**config.mk**
```make
export PLATFORM = asap7
export DESIGN_NAME = edge_event_array
export DESIGN_NICKNAME = d
export VERILOG_FILES = /design/src/rtl/edge_event_array.sv
export SDC_FILE = /design/constraint.sdc
export NUM_CORES = 1
export LEC_CHECK = 0
export CAP_MARGIN = 20
export CORE_AREA = 1 1 8.8 9
export CORNER = BC
export CTS_CLUSTER_DIAMETER = 10
export DETAILED_ROUTE_END_ITERATION = 6
export DIE_AREA = 0 0 9.8 10
export DONT_BUFFER_PORTS = 1
export PLACE_DENSITY = 0.61
export SETUP_SLACK_MARGIN = 50.0
export SLEW_MARGIN = 20
export SYNTH_ARGS = -nofsm -noshare
export SYNTH_HDL_FRONTEND = slang
export SYNTH_SLANG_ARGS = --single-unit
```
**constraint.sdc**
```tcl
# times in ps, capacitances in fF
create_clock -name clk_in -period 150 [get_ports clk_in]
set_clock_uncertainty 15 [all_clocks]
set_input_delay 7.5 -clock clk_in [delete_from_list [all_inputs] [get_ports clk_in]]
set_output_delay 7.5 -clock clk_in [all_outputs]
set_load 1 [all_outputs]
```
**src/rtl/edge_event_array.sv**
```systemverilog
// edge_event_array: multi-channel edge-event detector.
//
// Each channel synchronises an asynchronous level input, applies a
// consecutive-cycle stability filter, and emits registered one-cycle
// rising, falling and mode-qualified event pulses. Channels are fully
// independent and share only the clock and reset.
//
// Optional feature, selected by the macro EDGE_EVENT_STICKY_EN:
//   defined     - a per-channel sticky pending flag is set by each event
//                 pulse and cleared by clr_in (a set wins over a clear).
//   not defined - pend_out is tied to 0, clr_in is ignored, and no
//                 pending flops are built.
// The port list is the same in both builds.
//
// Latency: if the first clk_in edge that samples a new stable edge_in value
// is edge 1, the accepted level and its pulses become visible after edge
// SYNC+FILT-1. The filter's own level register acts as the last
// synchroniser stage, so only SYNC-1 dedicated flops sit in front of it.

module edge_event_array #(
  parameter int CH   = 4,  // number of independent channels, >= 1
  parameter int SYNC = 2,  // synchroniser depth in flops, >= 1
  parameter int FILT = 4   // cycles a new level must persist, >= 1
) (
  input  logic            clk_in,
  input  logic            rst_in,
  input  logic [CH-1:0]   edge_in,
  input  logic [2*CH-1:0] mode_in,
  input  logic [CH-1:0]   clr_in,
  output logic [CH-1:0]   level_out,
  output logic [CH-1:0]   rising_out,
  output logic [CH-1:0]   falling_out,
  output logic [CH-1:0]   event_out,
  output logic            event_any_out,
  output logic [CH-1:0]   pend_out
);

  // Filter counter width; it only ever needs to reach FILT-1.
  localparam int CW = $clog2(FILT + 1);

  // Reject unusable configurations while elaborating.
  if (CH < 1) begin : g_bad_ch
    $error("edge_event_array: CH must be >= 1");
  end
  if (SYNC < 1) begin : g_bad_sync
    $error("edge_event_array: SYNC must be >= 1");
  end
  if (FILT < 1) begin : g_bad_filt
    $error("edge_event_array: FILT must be >= 1");
  end

  for (genvar i = 0; i < CH; i++) begin : g_ch
    logic          filt_in;  // synchronised level seen by the filter
    logic          lvl_q;    // accepted (filtered) level
    logic [CW-1:0] cnt_q;    // cycles the new level has persisted so far
    logic [CW-1:0] cnt_d;
    logic          lvl_d;
    logic          accept;   // new level accepted at this edge
    logic          rise_d;
    logic          fall_d;
    logic          evt_d;
    logic          rise_q;
    logic          fall_q;
    logic          evt_q;

    if (SYNC > 1) begin : g_sync
      logic [SYNC-2:0] sync_q;

      // Shift the raw level through the dedicated synchroniser flops.
      always_ff @(posedge clk_in or posedge rst_in) begin
        // NOTE: sequential state is written with <= so every flop samples
        // the pre-edge values of its neighbours; blocking = here would
        // collapse the chain into a single stage.
        if (rst_in) begin
          sync_q <= '0;
        end else begin
          sync_q[0] <= edge_in[i];
          for (int k = 1; k < SYNC - 1; k++) begin
            sync_q[k] <= sync_q[k-1];
          end
        end
      end

      assign filt_in = sync_q[SYNC-2];
    end else begin : g_nosync
      // Single-stage configuration: the filter registers are the only
      // synchroniser stage.
      assign filt_in = edge_in[i];
    end

    // Stability filter: count consecutive cycles that disagree with the
    // accepted level, and accept the new level once it has held FILT cycles.
    always_comb begin
      // NOTE: every output of this block gets a default first, so no path
      // leaves a signal unassigned and no latch is inferred.
      accept = 1'b0;
      cnt_d  = '0;
      lvl_d  = lvl_q;
      if (filt_in != lvl_q) begin
        if (cnt_q == CW'(FILT - 1)) begin
          accept = 1'b1;
          lvl_d  = filt_in;
        end else begin
          cnt_d = cnt_q + 1'b1;
        end
      end
    end

    // Pulse qualification: rising/falling are mode-independent, the event
    // pulse uses mode_in as sampled at the accept edge.
    always_comb begin
      rise_d = accept & filt_in;
      fall_d = accept & ~filt_in;
      evt_d  = (rise_d & mode_in[2*i]) | (fall_d & mode_in[2*i+1]);
    end

    // Filter state and one-cycle pulse registers; the pulse registers load
    // on every clock so each pulse lasts exactly one cycle.
    always_ff @(posedge clk_in or posedge rst_in) begin
      if (rst_in) begin
        lvl_q  <= 1'b0;
        cnt_q  <= '0;
        rise_q <= 1'b0;
        fall_q <= 1'b0;
        evt_q  <= 1'b0;
      end else begin
        lvl_q  <= lvl_d;
        cnt_q  <= cnt_d;
        rise_q <= rise_d;
        fall_q <= fall_d;
        evt_q  <= evt_d;
      end
    end

    assign level_out[i]   = lvl_q;
    assign rising_out[i]  = rise_q;
    assign falling_out[i] = fall_q;
    assign event_out[i]   = evt_q;

`ifdef EDGE_EVENT_STICKY_EN
    logic pend_q;

    // Sticky pending flag: set by the same edge that raises event_out, a
    // simultaneous clear loses so no event is ever dropped.
    always_ff @(posedge clk_in or posedge rst_in) begin
      if (rst_in) begin
        pend_q <= 1'b0;
      end else begin
        pend_q <= evt_d | (pend_q & ~clr_in[i]);
      end
    end

    assign pend_out[i] = pend_q;
`else
    assign pend_out[i] = 1'b0;
`endif
  end

`ifdef EDGE_EVENT_STICKY_EN
`else
  // clr_in has no function without pending flags; fold it into a net that
  // is intentionally left without a load.
  logic unused_clr;
  assign unused_clr = ^clr_in;
`endif

  // Any-event summary, combinational from the event registers so it is
  // valid in the same cycle as event_out.
  assign event_any_out = |event_out;

endmodule

```
==> reports/qor.txt, run 1 <==
M3 wire length = 177 um
Vias in the first global route = 1309
Detailed Route Iter0 Violations = 10
Critical path arrival = 115 ps
Die Ht = 10 um
Worst-skew pair later-pin latency = 37 ps
Synth async-reset ratio = 1.00
Yosys top cell by area = DFFASRHQNx1
Area grow syn2layout = 35.7%
Remaining DRCs = 0
CP Data Required Time = 128 ps
Root Driver = BUFx2
Post-DP HPWL = 219 um
Dominant cells by area after synthesis = DFFASRHQNx1 59%, BUFx2 7.0%, AND3x1 6.8%, XOR2x2 6.2%, INVx1 4.7%
RSZ-0062 raised after global routing = yes
ANT nets after route = 0
H-tree levels = 2
CTS tree = done
Max Fanout on Critical Path = 2
Pleak = 12.3 nW
Dpl cells = 206
Compound-cell area share of the yosys netlist = 0.0620
Worst Hold Class = in2reg
Fraction of layout cells with a size suffix above 1 = 0.479
Critical path class = reg2out
Mapped cell area = 20.7 sq um
Non-Filler Instances = 275
Peak supply drop = 7.02 mV
DR WL/cell = 1.28 um
Placeable Area = 60.5 sq um
WL M2 = 124 um
Grt total ovfl = 0
Vias per inst = 4.96
Yosys reg bits = 32
I/O pin cnt = 39
DR WL M4 = 36 um
Maxcap violations = 0
Total Wirelength = 351 um
Count of final setup violators = 0
Mean post-synth cell area = 0.156 sq um
Top FF cell, synth = DFFASRHQNx1
Pwr dens = 37600 nW/um^2
Core Rows = 29
Setup TNS = 0 ps
Initial Utilization = 0.342
First-pass GRT wire length = 571 um
CTS Buf Count = 5
Top-count cell post-synth = DFFASRHQNx1
Yosys warning count = 1
Share of the synthesized area in the top cell type = 0.586
DRT Pass-1 Iters = 2
Post-Syn Instances = 133
Largest net degree at the start of global routing = 33
Nets@finish = 234
Fmax = 7.28 GHz
CP max stage delay = 47 ps
Crit-path cells = AND4x1 > INVx1
Slew headroom = 0.681
Post-synthesis sequential area ratio = 0.586
Final Cycle Share = 0.916
Die Width = 9.80 um
Adder-cell share of the synthesized area = 0
Top cells by count, synth = 32 x DFFASRHQNx1, 22 x INVx1, 20 x BUFx2
CP Launch Type = flip-flop
Netlist cell types = 14
Slew Viols, Final = 0
Gp weighted congestion = 0.556
Maximum clock path buffer count = 2
# diodes = 0
Port Buf Inserts = 0
CP endpoint kind = primary output
XOR/XNOR Fraction of Synth Area = 0.0620
Fin crit period = 137 ps
Simple-gate share of the synthesized area = 0.157
Overall power = 0.00106 W
Clk sink count = 32
Total track usage = 0.0466
Main combinational cell family by area after synthesis = simple AND/OR/NAND/NOR gates
Slowest CP cell = DFFASRHQNx1
Full die area = 98.0 sq um
Hold Violations, Final = 0
Vias = 1364
Worst-margin pin slew = 102 ps
CTS clk-pin slew, worst paths = 23 ps
Fin util = 0.464
Run status = finished clean
[layout make-up]
class	count	area (sq um)
fill	329	32.4
timing repair buffer	62	4.64
sequential	32	12.1
clock buffer	8	1.01
multi-input combinational	53	5.82
tie	36	1.57
inverter	26	1.22
tap	58	1.69
[cells by family after synthesis]
family | count (synthesis)
AOI/OAI and AO/OA | 12
xor gates and xnor gates | 8
buffers and inverters | 46
DFF | 32
other | 2
and+or+nand+nor | 33
[registers in the layout, summed over array words and instances (netlist names)]
signal        flops
g_ch.rise_q       4
g_ch.lvl_q        4
g_ch.fall_q       4
g_ch.evt_q        4
g_ch.filt_in      4
g_ch.cnt_q       12
[metal layers]
layer / up-vias / share of wire / track usage
M5: 0 / 0.037 / 0.0201
M3: 73 / 0.50 / 0.0951
M6: 0 / 0 / 0
M1: 526 / - / -
M4: 18 / 0.10 / 0.0255
M2: 747 / 0.35 / 0.0875
M7: - / 0 / 0
[through the flow]
| step | setup slack (ps) | instance area [sq um] | hold WS, ps |
|---|---|---|---|
| 6_report | 12.6 | 28.1 | 1.30 |
| 5_1_grt | 8.02 | 28.1 | 0.0931 |
| 4_1_cts | 11.3 | 27.7 | 0.0373 |
| 3_3_place_gp | 19.7 | 22.5 | -17.4 |
| 2_1_floorplan | 23.4 | 22.2 | -17.5 |
| 3_5_place_dp | 19.7 | 22.5 | -17.4 |
[where the power goes]
group          internal (W)  switching [W]
clock              0.000164       0.000112
sequential         0.000331      0.0000861
combinational      0.000227       0.000136
total              0.000722       0.000334
[worst max-delay path: cells and delay by family, from the launching register on]
kind	cells	cell delay, ps
DFF	1	47
and+or+nand+nor	1	23
buffers and inverters	1	7
[worst paths after layout]
| kind | from | to | slack, ps | cells after the start |
|---|---|---|---|---|
| worst max-delay path | g_ch[0].evt_q | event_any_out | 13 | 2 |
| worst min-delay path | mode_in[4] | g_ch[2].evt_q | 1 | 5 |
| worst max register to register | g_ch[0].filt_in | g_ch[0].cnt_q[2] | 15 | 2 |
| worst min register to register | g_ch[2].filt_in | g_ch[2].fall_q | 36 | 1 |
| max in group asynchronous | rst_in | g_ch[0].cnt_q[2] | 91 | 5 |
| min in group asynchronous | rst_in | g_ch[2].filt_in | 6 | 5 |
[layout by cell type, fill, tap and decap left out]
cell,netlist,layout
AND2x2,8,8
AND3x1,16,16
AND4x1,1,1
BUFx12,0,2
BUFx2,20,59
BUFx3,0,8
BUFx8,0,1
DFFASRHQNx1,32,32
INVx1,22,20
INVx2,4,6
NOR3x1,4,4
OA211x2,4,4
OA21x2,8,8
OR4x1,4,4
TIEHIx1,1,32
TIELOx1,1,4
XOR2x2,8,8
[timing repair]
item	4_1_cts	5_1_grt
setup buffers	5	2
cloned	0	0
hold buffers	52	2
setup endpoints to repair	45	45
hold endpoints to repair	40	2
pin swaps	6	9
gates resized for setup	0	2
No activity file was read; power rests on OpenSTA's default activity.
==> run 2, diff against run 1 <==
Settings changed: CELL_PAD_IN_SITES_DETAIL_PLACEMENT set to 2, CELL_PAD_IN_SITES_GLOBAL_PLACEMENT set to 2, PLACE_DENSITY 0.61 to 0.79.
==> run 2 against run 1 <==
Net effect:
- combinational power decreased by 2%
- worst setup slack got worse by 0.29 ps
- worst hold slack improved by 1.9 ps
- highest routed layer unchanged
- die area unchanged
- final area decreased by 1.9%
- sequential share of layout area increased by 0.85 points
- power decreased by 7.8%
==> reports/qor.txt, run 2 (same netlist as run 1, synthesis figures left out) <==
Area grow syn2layout = 33.1%
DRT Pass-1 Iters = 2 (unchanged)
Fmax = 7.26 GHz (-0.21%)
Psw = 0.000336 W (+0.74%)
R2R Setup Slk = 12 ps (-3 ps)
CP endpoint kind = flip-flop
Pwr dens = 35400 nW/um^2 (-5.9%)
DR WL M4 = 32 um (-11%)
Hold Violations, Final = 0 (unchanged)
Count of final setup violators = 0 (unchanged)
Die Ht = 10 um (unchanged)
First-pass GRT wire length = 768 um (+35%)
Slowest CP cell = DFFASRHQNx1
Worst-margin pin slew = 104 ps (+1.46 ps)
CTS clk-pin slew, worst paths = 22 ps (about the same)
Worst R2R Path Depth = 3 (+1)
Initial Utilization = 0.342 (unchanged)
Setup ws final = 12.3 ps (-0.294 ps)
WL M2 = 151 um (+22%)
Remaining DRCs = 0 (unchanged)
CP Data Required Time = 159 ps (+32 ps)
RSZ-0062 raised after global routing = yes
Sw Ratio = 0.345 (+0.0291)
Flip-flop count of the largest register after layout = 12 (unchanged)
H-tree levels = 2 (unchanged)
Root Driver = BUFx2
Clk sink count = 32 (unchanged)
Cells on Worst Hold Path = 5 (unchanged)
Critical R2R Capture = g_ch[3].evt_q
Slew headroom = 0.676 (-0.00455)
Maxcap violations = 0 (unchanged)
DR WL/cell = 1.76 um (+38%)
Slew Viols, Final = 0 (unchanged)
CP max stage delay = 56 ps (+9 ps)
Sequential group share of total power = 0.433 (+0.038)
Worst r2r src = g_ch[3].lvl_q
Final Cycle Share = 0.918 (+0.00196)
Detailed Route Iter0 Violations = 17 (+7)
Clk pwr share = 0.205 (-0.057)
Place WS = 18.1 ps (-1.59 ps)
Setup TNS = 0 ps (unchanged)
Dpl cells = 206 (unchanged)
Pleak = 11.8 nW (-4.2%)
Combinational share of power = 0.362 (+0.019)
Core Rows = 29 (unchanged)
# diodes = 0 (unchanged)
Placeable Area = 60.5 sq um (unchanged)
Max Fanout on Critical Path = 4 (+2)
Port Buf Inserts = 0 (unchanged)
Non-Filler Instances = 272 (-1.1%)
Hold EP = g_ch[0].evt_q
Vias per inst = 5.18 (+4.5%)
CTS tree = done
Largest net degree at the start of global routing = 33 (unchanged)
I/O pin cnt = 39 (unchanged)
Top routing layer used = M5
Worst-skew pair later-pin latency = 37 ps (about the same)
CP Launch Type = flip-flop
Critical path arrival = 147 ps (+32 ps)
Total track usage = 0.0644 (+0.0178)
Total Wirelength = 479 um (+36%)
Grt total ovfl = 0 (unchanged)
Vias = 1410 (+3.4%)
CTS Buf Count = 5 (unchanged)
Worst Hold Class = in2reg
Gp weighted congestion = 0.523 (-5.9%)
Critical path class = reg2reg
Hold path startpoint = mode_in[1]
Nets@finish = 231 (-1.3%)
Fraction of layout cells with a size suffix above 1 = 0.472 (-0.00730)
Fin crit period = 138 ps (+0.294 ps)
Fin util = 0.456 (-0.00892)
Peak supply drop = 4.67 mV (-34%)
Largest Register = g_ch.cnt_q
Vias in the first global route = 1471 (+12%)
M3 wire length = 274 um (+55%)
Die Width = 9.80 um (unchanged)
Most common cell after layout, fill and taps aside = BUFx2
Maximum clock path buffer count = 2 (unchanged)
Most frequent cells in the layout = 58 x BUFx2, 32 x DFFASRHQNx1, 32 x TIEHIx1
ANT nets after route = 0 (unchanged)
Internal power = 0.000637 W (-12%)
Crit-path cells = INVx2 > AND3x1 > OA21x2
Post-DP HPWL = 269 um (+23%)
Run status = finished clean
Full die area = 98.0 sq um (unchanged)
run 2: changes by cell type in the layout (fill, tap and decap cells not counted):
cell	change
BUFx12	-2
BUFx2	-1
run 2: worst max-delay path by stage:
stage	startpoint	endpoint	slack, ps	cells past startpoint
finish	g_ch[3].lvl_q	g_ch[3].evt_q	12	3
global route	g_ch[0].evt_q	event_any_out	9	2
CTS	g_ch[0].evt_q	event_any_out	12	2
detailed placement	g_ch[0].lvl_q	g_ch[0].evt_q	18	3
global placement	g_ch[1].lvl_q	g_ch[1].cnt_q[2]	21	2
floorplan	g_ch[0].lvl_q	g_ch[0].cnt_q[2]	23	2
run 2: through the flow:
stage / total power (W) / hold WS [ps] / cell area (sq um)
5_1_grt: 0.00101 / 2.00 / 27.5
6_report: 0.000974 / 3.24 / 27.5
3_3_place_gp: 0.000700 / -17.4 / 22.5
4_1_cts: 0.000960 / 0.304 / 27.4
2_1_floorplan: 0.000709 / -17.5 / 22.2
3_5_place_dp: 0.000712 / -17.4 / 22.5
run 2: area by class of cell:
cell class,instances,area [sq um]
Clock buffer,8,0.685
Fill cell,380,32.9
Inverter,26,1.22
Multi-Input combinational cell,53,5.82
Sequential cell,32,12.1
Tap cell,58,1.69
Tie cell,36,1.57
Timing Repair Buffer,59,4.42
run 2: layer usage:
| layer | up-vias | GRT usage |
|---|---|---|
| M1 | 520 | - |
| M2 | 799 | 0.102 |
| M3 | 68 | 0.156 |
| M4 | 23 | 0.0283 |
| M5 | 0 | 0.0227 |
| M6 | 0 | 0 |
| M7 | - | 0 |
run 2: worst max-delay path: cells and delay by family (launching register included):
family	cells	cell delay, ps
buf+inv	1	16
flops	1	56
simple gates	1	20
compound gates	1	17
run 2: power groups by stage:
stage | sequential, W | combinational [W] | clock [W]
after global placement | 0.000426 | 0.000274 | 0
final | 0.000421 | 0.000353 | 0.000200
after detailed placement | 0.000431 | 0.000281 | 0
after floorplan | 0.000419 | 0.000290 | 0
after CTS | 0.000420 | 0.000340 | 0.000200
after global routing | 0.000427 | 0.000369 | 0.000211
run 2: repair_timing:
| action | 4_1_cts | 5_1_grt |
|---|---|---|
| setup buffers | 6 | 1 |
| setup endpoints to repair | 45 | 45 |
| resized for setup | 0 | 2 |
| hold endpoints to repair | 40 | 0 |
| hold buffers | 51 | 0 |
| pin swaps | 6 | 5 |
==> run 3, diff against run 2 <==
Settings changed: CTS_BUF_LIST set to BUFx8_ASAP7_75t_R.
==> run 3 against run 2 <==
Net effect:
- die area is the same
- sequential share of layout area rose by 0.070 points
- highest routed layer unchanged
- count of clock-buffer cells in the layout is 2 lower
- clock power up 48%
- first-iteration DRC count up 65%
==> reports/qor.txt, run 3 (same netlist as run 1, synthesis figures left out) <==
Run status = finished clean
Fraction of layout cells with a size suffix above 1 = 0.438 (-0.0345)
Pwr dens = 38200 nW/um^2 (+8.2%)
Vias in the first global route = 1438 (-2.2%)
Slew Viols, Final = 0 (unchanged)
Fin crit period = 135 ps (-2.69 ps)
CTS tree = done
RSZ-0062 raised after global routing = yes
Peak supply drop = 6.56 mV (+41%)
Fmax = 7.40 GHz (+2.0%)
Worst Hold Class = in2reg
Total Wirelength = 439 um (-8.4%)
Gp weighted congestion = 0.523 (unchanged)
Most frequent cells in the layout = 47 x BUFx2, 32 x DFFASRHQNx1, 32 x TIEHIx1
Die Ht = 10 um (unchanged)
Total track usage = 0.0597 (-0.00476)
Setup ws final = 15.0 ps (+2.69 ps)
DRT Pass-1 Iters = 2 (unchanged)
Area grow syn2layout = 32.9%
CP endpoint kind = flip-flop
Worst-skew pair later-pin latency = 35 ps (-2 ps)
CP Launch Type = flip-flop
Slowest CP cell = DFFASRHQNx1
CTS Buf Count = 5 (unchanged)
Vias = 1339 (-5.0%)
Largest net degree at the start of global routing = 33 (unchanged)
WL M2 = 147 um (-2.6%)
Flip-flop count of the largest register after layout = 12 (unchanged)
Remaining DRCs = 0 (unchanged)
Maxcap violations = 0 (unchanged)
Non-Filler Instances = 266 (-2.2%)
CP Data Required Time = 156 ps (-3 ps)
Place WS = 18.1 ps (unchanged)
Detailed Route Iter0 Violations = 28 (+11)
Maximum clock path buffer count = 2 (unchanged)
Largest Register = g_ch.cnt_q
Critical path class = reg2reg
CP delay by family, top = flip-flops
Dpl cells = 206 (unchanged)
Critical path arrival = 141 ps (-6 ps)
DR WL M4 = 35 um (+9.4%)
Grt total ovfl = 0 (unchanged)
I/O pin cnt = 39 (unchanged)
ANT nets after route = 0 (unchanged)
Buf+Inv Stages, Crit Path = 1 (unchanged)
Die Width = 9.80 um (unchanged)
Clk sink count = 32 (unchanged)
Nets@finish = 225 (-2.6%)
Full die area = 98.0 sq um (unchanged)
DR WL/cell = 1.65 um (-6.3%)
M3 wire length = 241 um (-12%)
Post-DP HPWL = 269 um (unchanged)
Pleak = 12.0 nW (+1.2%)
# diodes = 0 (unchanged)
Root Driver = BUFx8
Setup TNS = 0 ps (unchanged)
Vias per inst = 5.03 (-2.9%)
Slew headroom = 0.673 (-0.00278)
H-tree levels = 2 (unchanged)
Most common cell after layout, fill and taps aside = BUFx2
Final Cycle Share = 0.900 (-0.0179)
Worst-margin pin slew = 104 ps (+0.891 ps)
Crit-path cells = INVx2 > AND3x1 > OA21x2
Placeable Area = 60.5 sq um (unchanged)
CP max stage delay = 53 ps (-3 ps)
CTS clk-pin slew, worst paths = 10 ps (-12 ps)
Core Rows = 29 (unchanged)
Count of final setup violators = 0 (unchanged)
Max Fanout on Critical Path = 4 (unchanged)
Overall power = 0.00105 W (+8.0%)
Initial Utilization = 0.342 (unchanged)
Port Buf Inserts = 0 (unchanged)
First-pass GRT wire length = 723 um (-5.9%)
Hold Violations, Final = 0 (unchanged)
run 3: cell types whose count changed in the layout (fill, tap and decap cells not counted):
cell,delta
BUFx2,-11
BUFx8,+5
INVx1,+4
BUFx3,-2
INVx2,-2
run 3: metal layers:
metal  up-vias  share of wire  track usage
M1         508              -            -
M4          23          0.080       0.0296
M5           0          0.034       0.0192
M6           0              0            0
M3          59           0.55        0.136
M7           -              0            0
M2         749           0.33        0.104
run 3: path summary, 6_finish.rpt:
path / start / end / slack, ps / depth (start not counted)
setup / recovery: g_ch[3].lvl_q / g_ch[3].evt_q / 15 / 3
hold / removal: edge_in[1] / g_ch[1].filt_in / 4 / 5
setup reg to reg: g_ch[3].lvl_q / g_ch[3].evt_q / 15 / 3
hold reg to reg: g_ch[3].filt_in / g_ch[3].fall_q / 38 / 1
max in group asynchronous: rst_in / g_ch[1].lvl_q / 83 / 5
min in group asynchronous: rst_in / g_ch[0].filt_in / 15 / 5
run 3: area by class of cell:
cell class / instances / area (sq um)
Clock buffer: 6 / 1.05
Tie cell: 36 / 1.57
Tap cell: 58 / 1.69
Multi-Input combinational cell: 53 / 5.82
Sequential cell: 32 / 12.1
Inverter: 26 / 1.20
Timing Repair Buffer: 53 / 3.95
Fill cell: 381 / 33.0
Clock inverter: 2 / 0.0875
run 3: stage by stage:
stage          utilization  cell area, sq um  hold WS [ps]
6_report             0.455              27.5          4.14
5_1_grt              0.455              27.5          4.94
4_1_cts              0.455              27.5          2.97
3_5_place_dp         0.372              22.5         -17.4
3_3_place_gp         0.372              22.5         -17.4
2_1_floorplan            -              22.2         -17.5
run 3: worst min-delay path, cell delays in order:
cell,delay (ps)
BUFx2,10
BUFx2,12
BUFx2,12
BUFx2,12
BUFx2,12
run 3: what timing repair did:
item | in CTS | in global routing
pin swaps | 4 | 4
hold endpoints to repair | 40 | 0
setup endpoints to repair | 45 | 45
setup buffers | 5 | 0
resized for setup | 0 | 0
hold buffers | 47 | 0
run 3: power breakdown:
| part | total (W) | internal [W] | leakage, nW | switching, W |
|---|---|---|---|---|
| Clock | 0.000296 | 0.000183 | 0.946 | 0.000112 |
| Combinational | 0.000331 | 0.000202 | 7.57 | 0.000130 |
| Sequential | 0.000425 | 0.000334 | 3.45 | 0.0000909 |
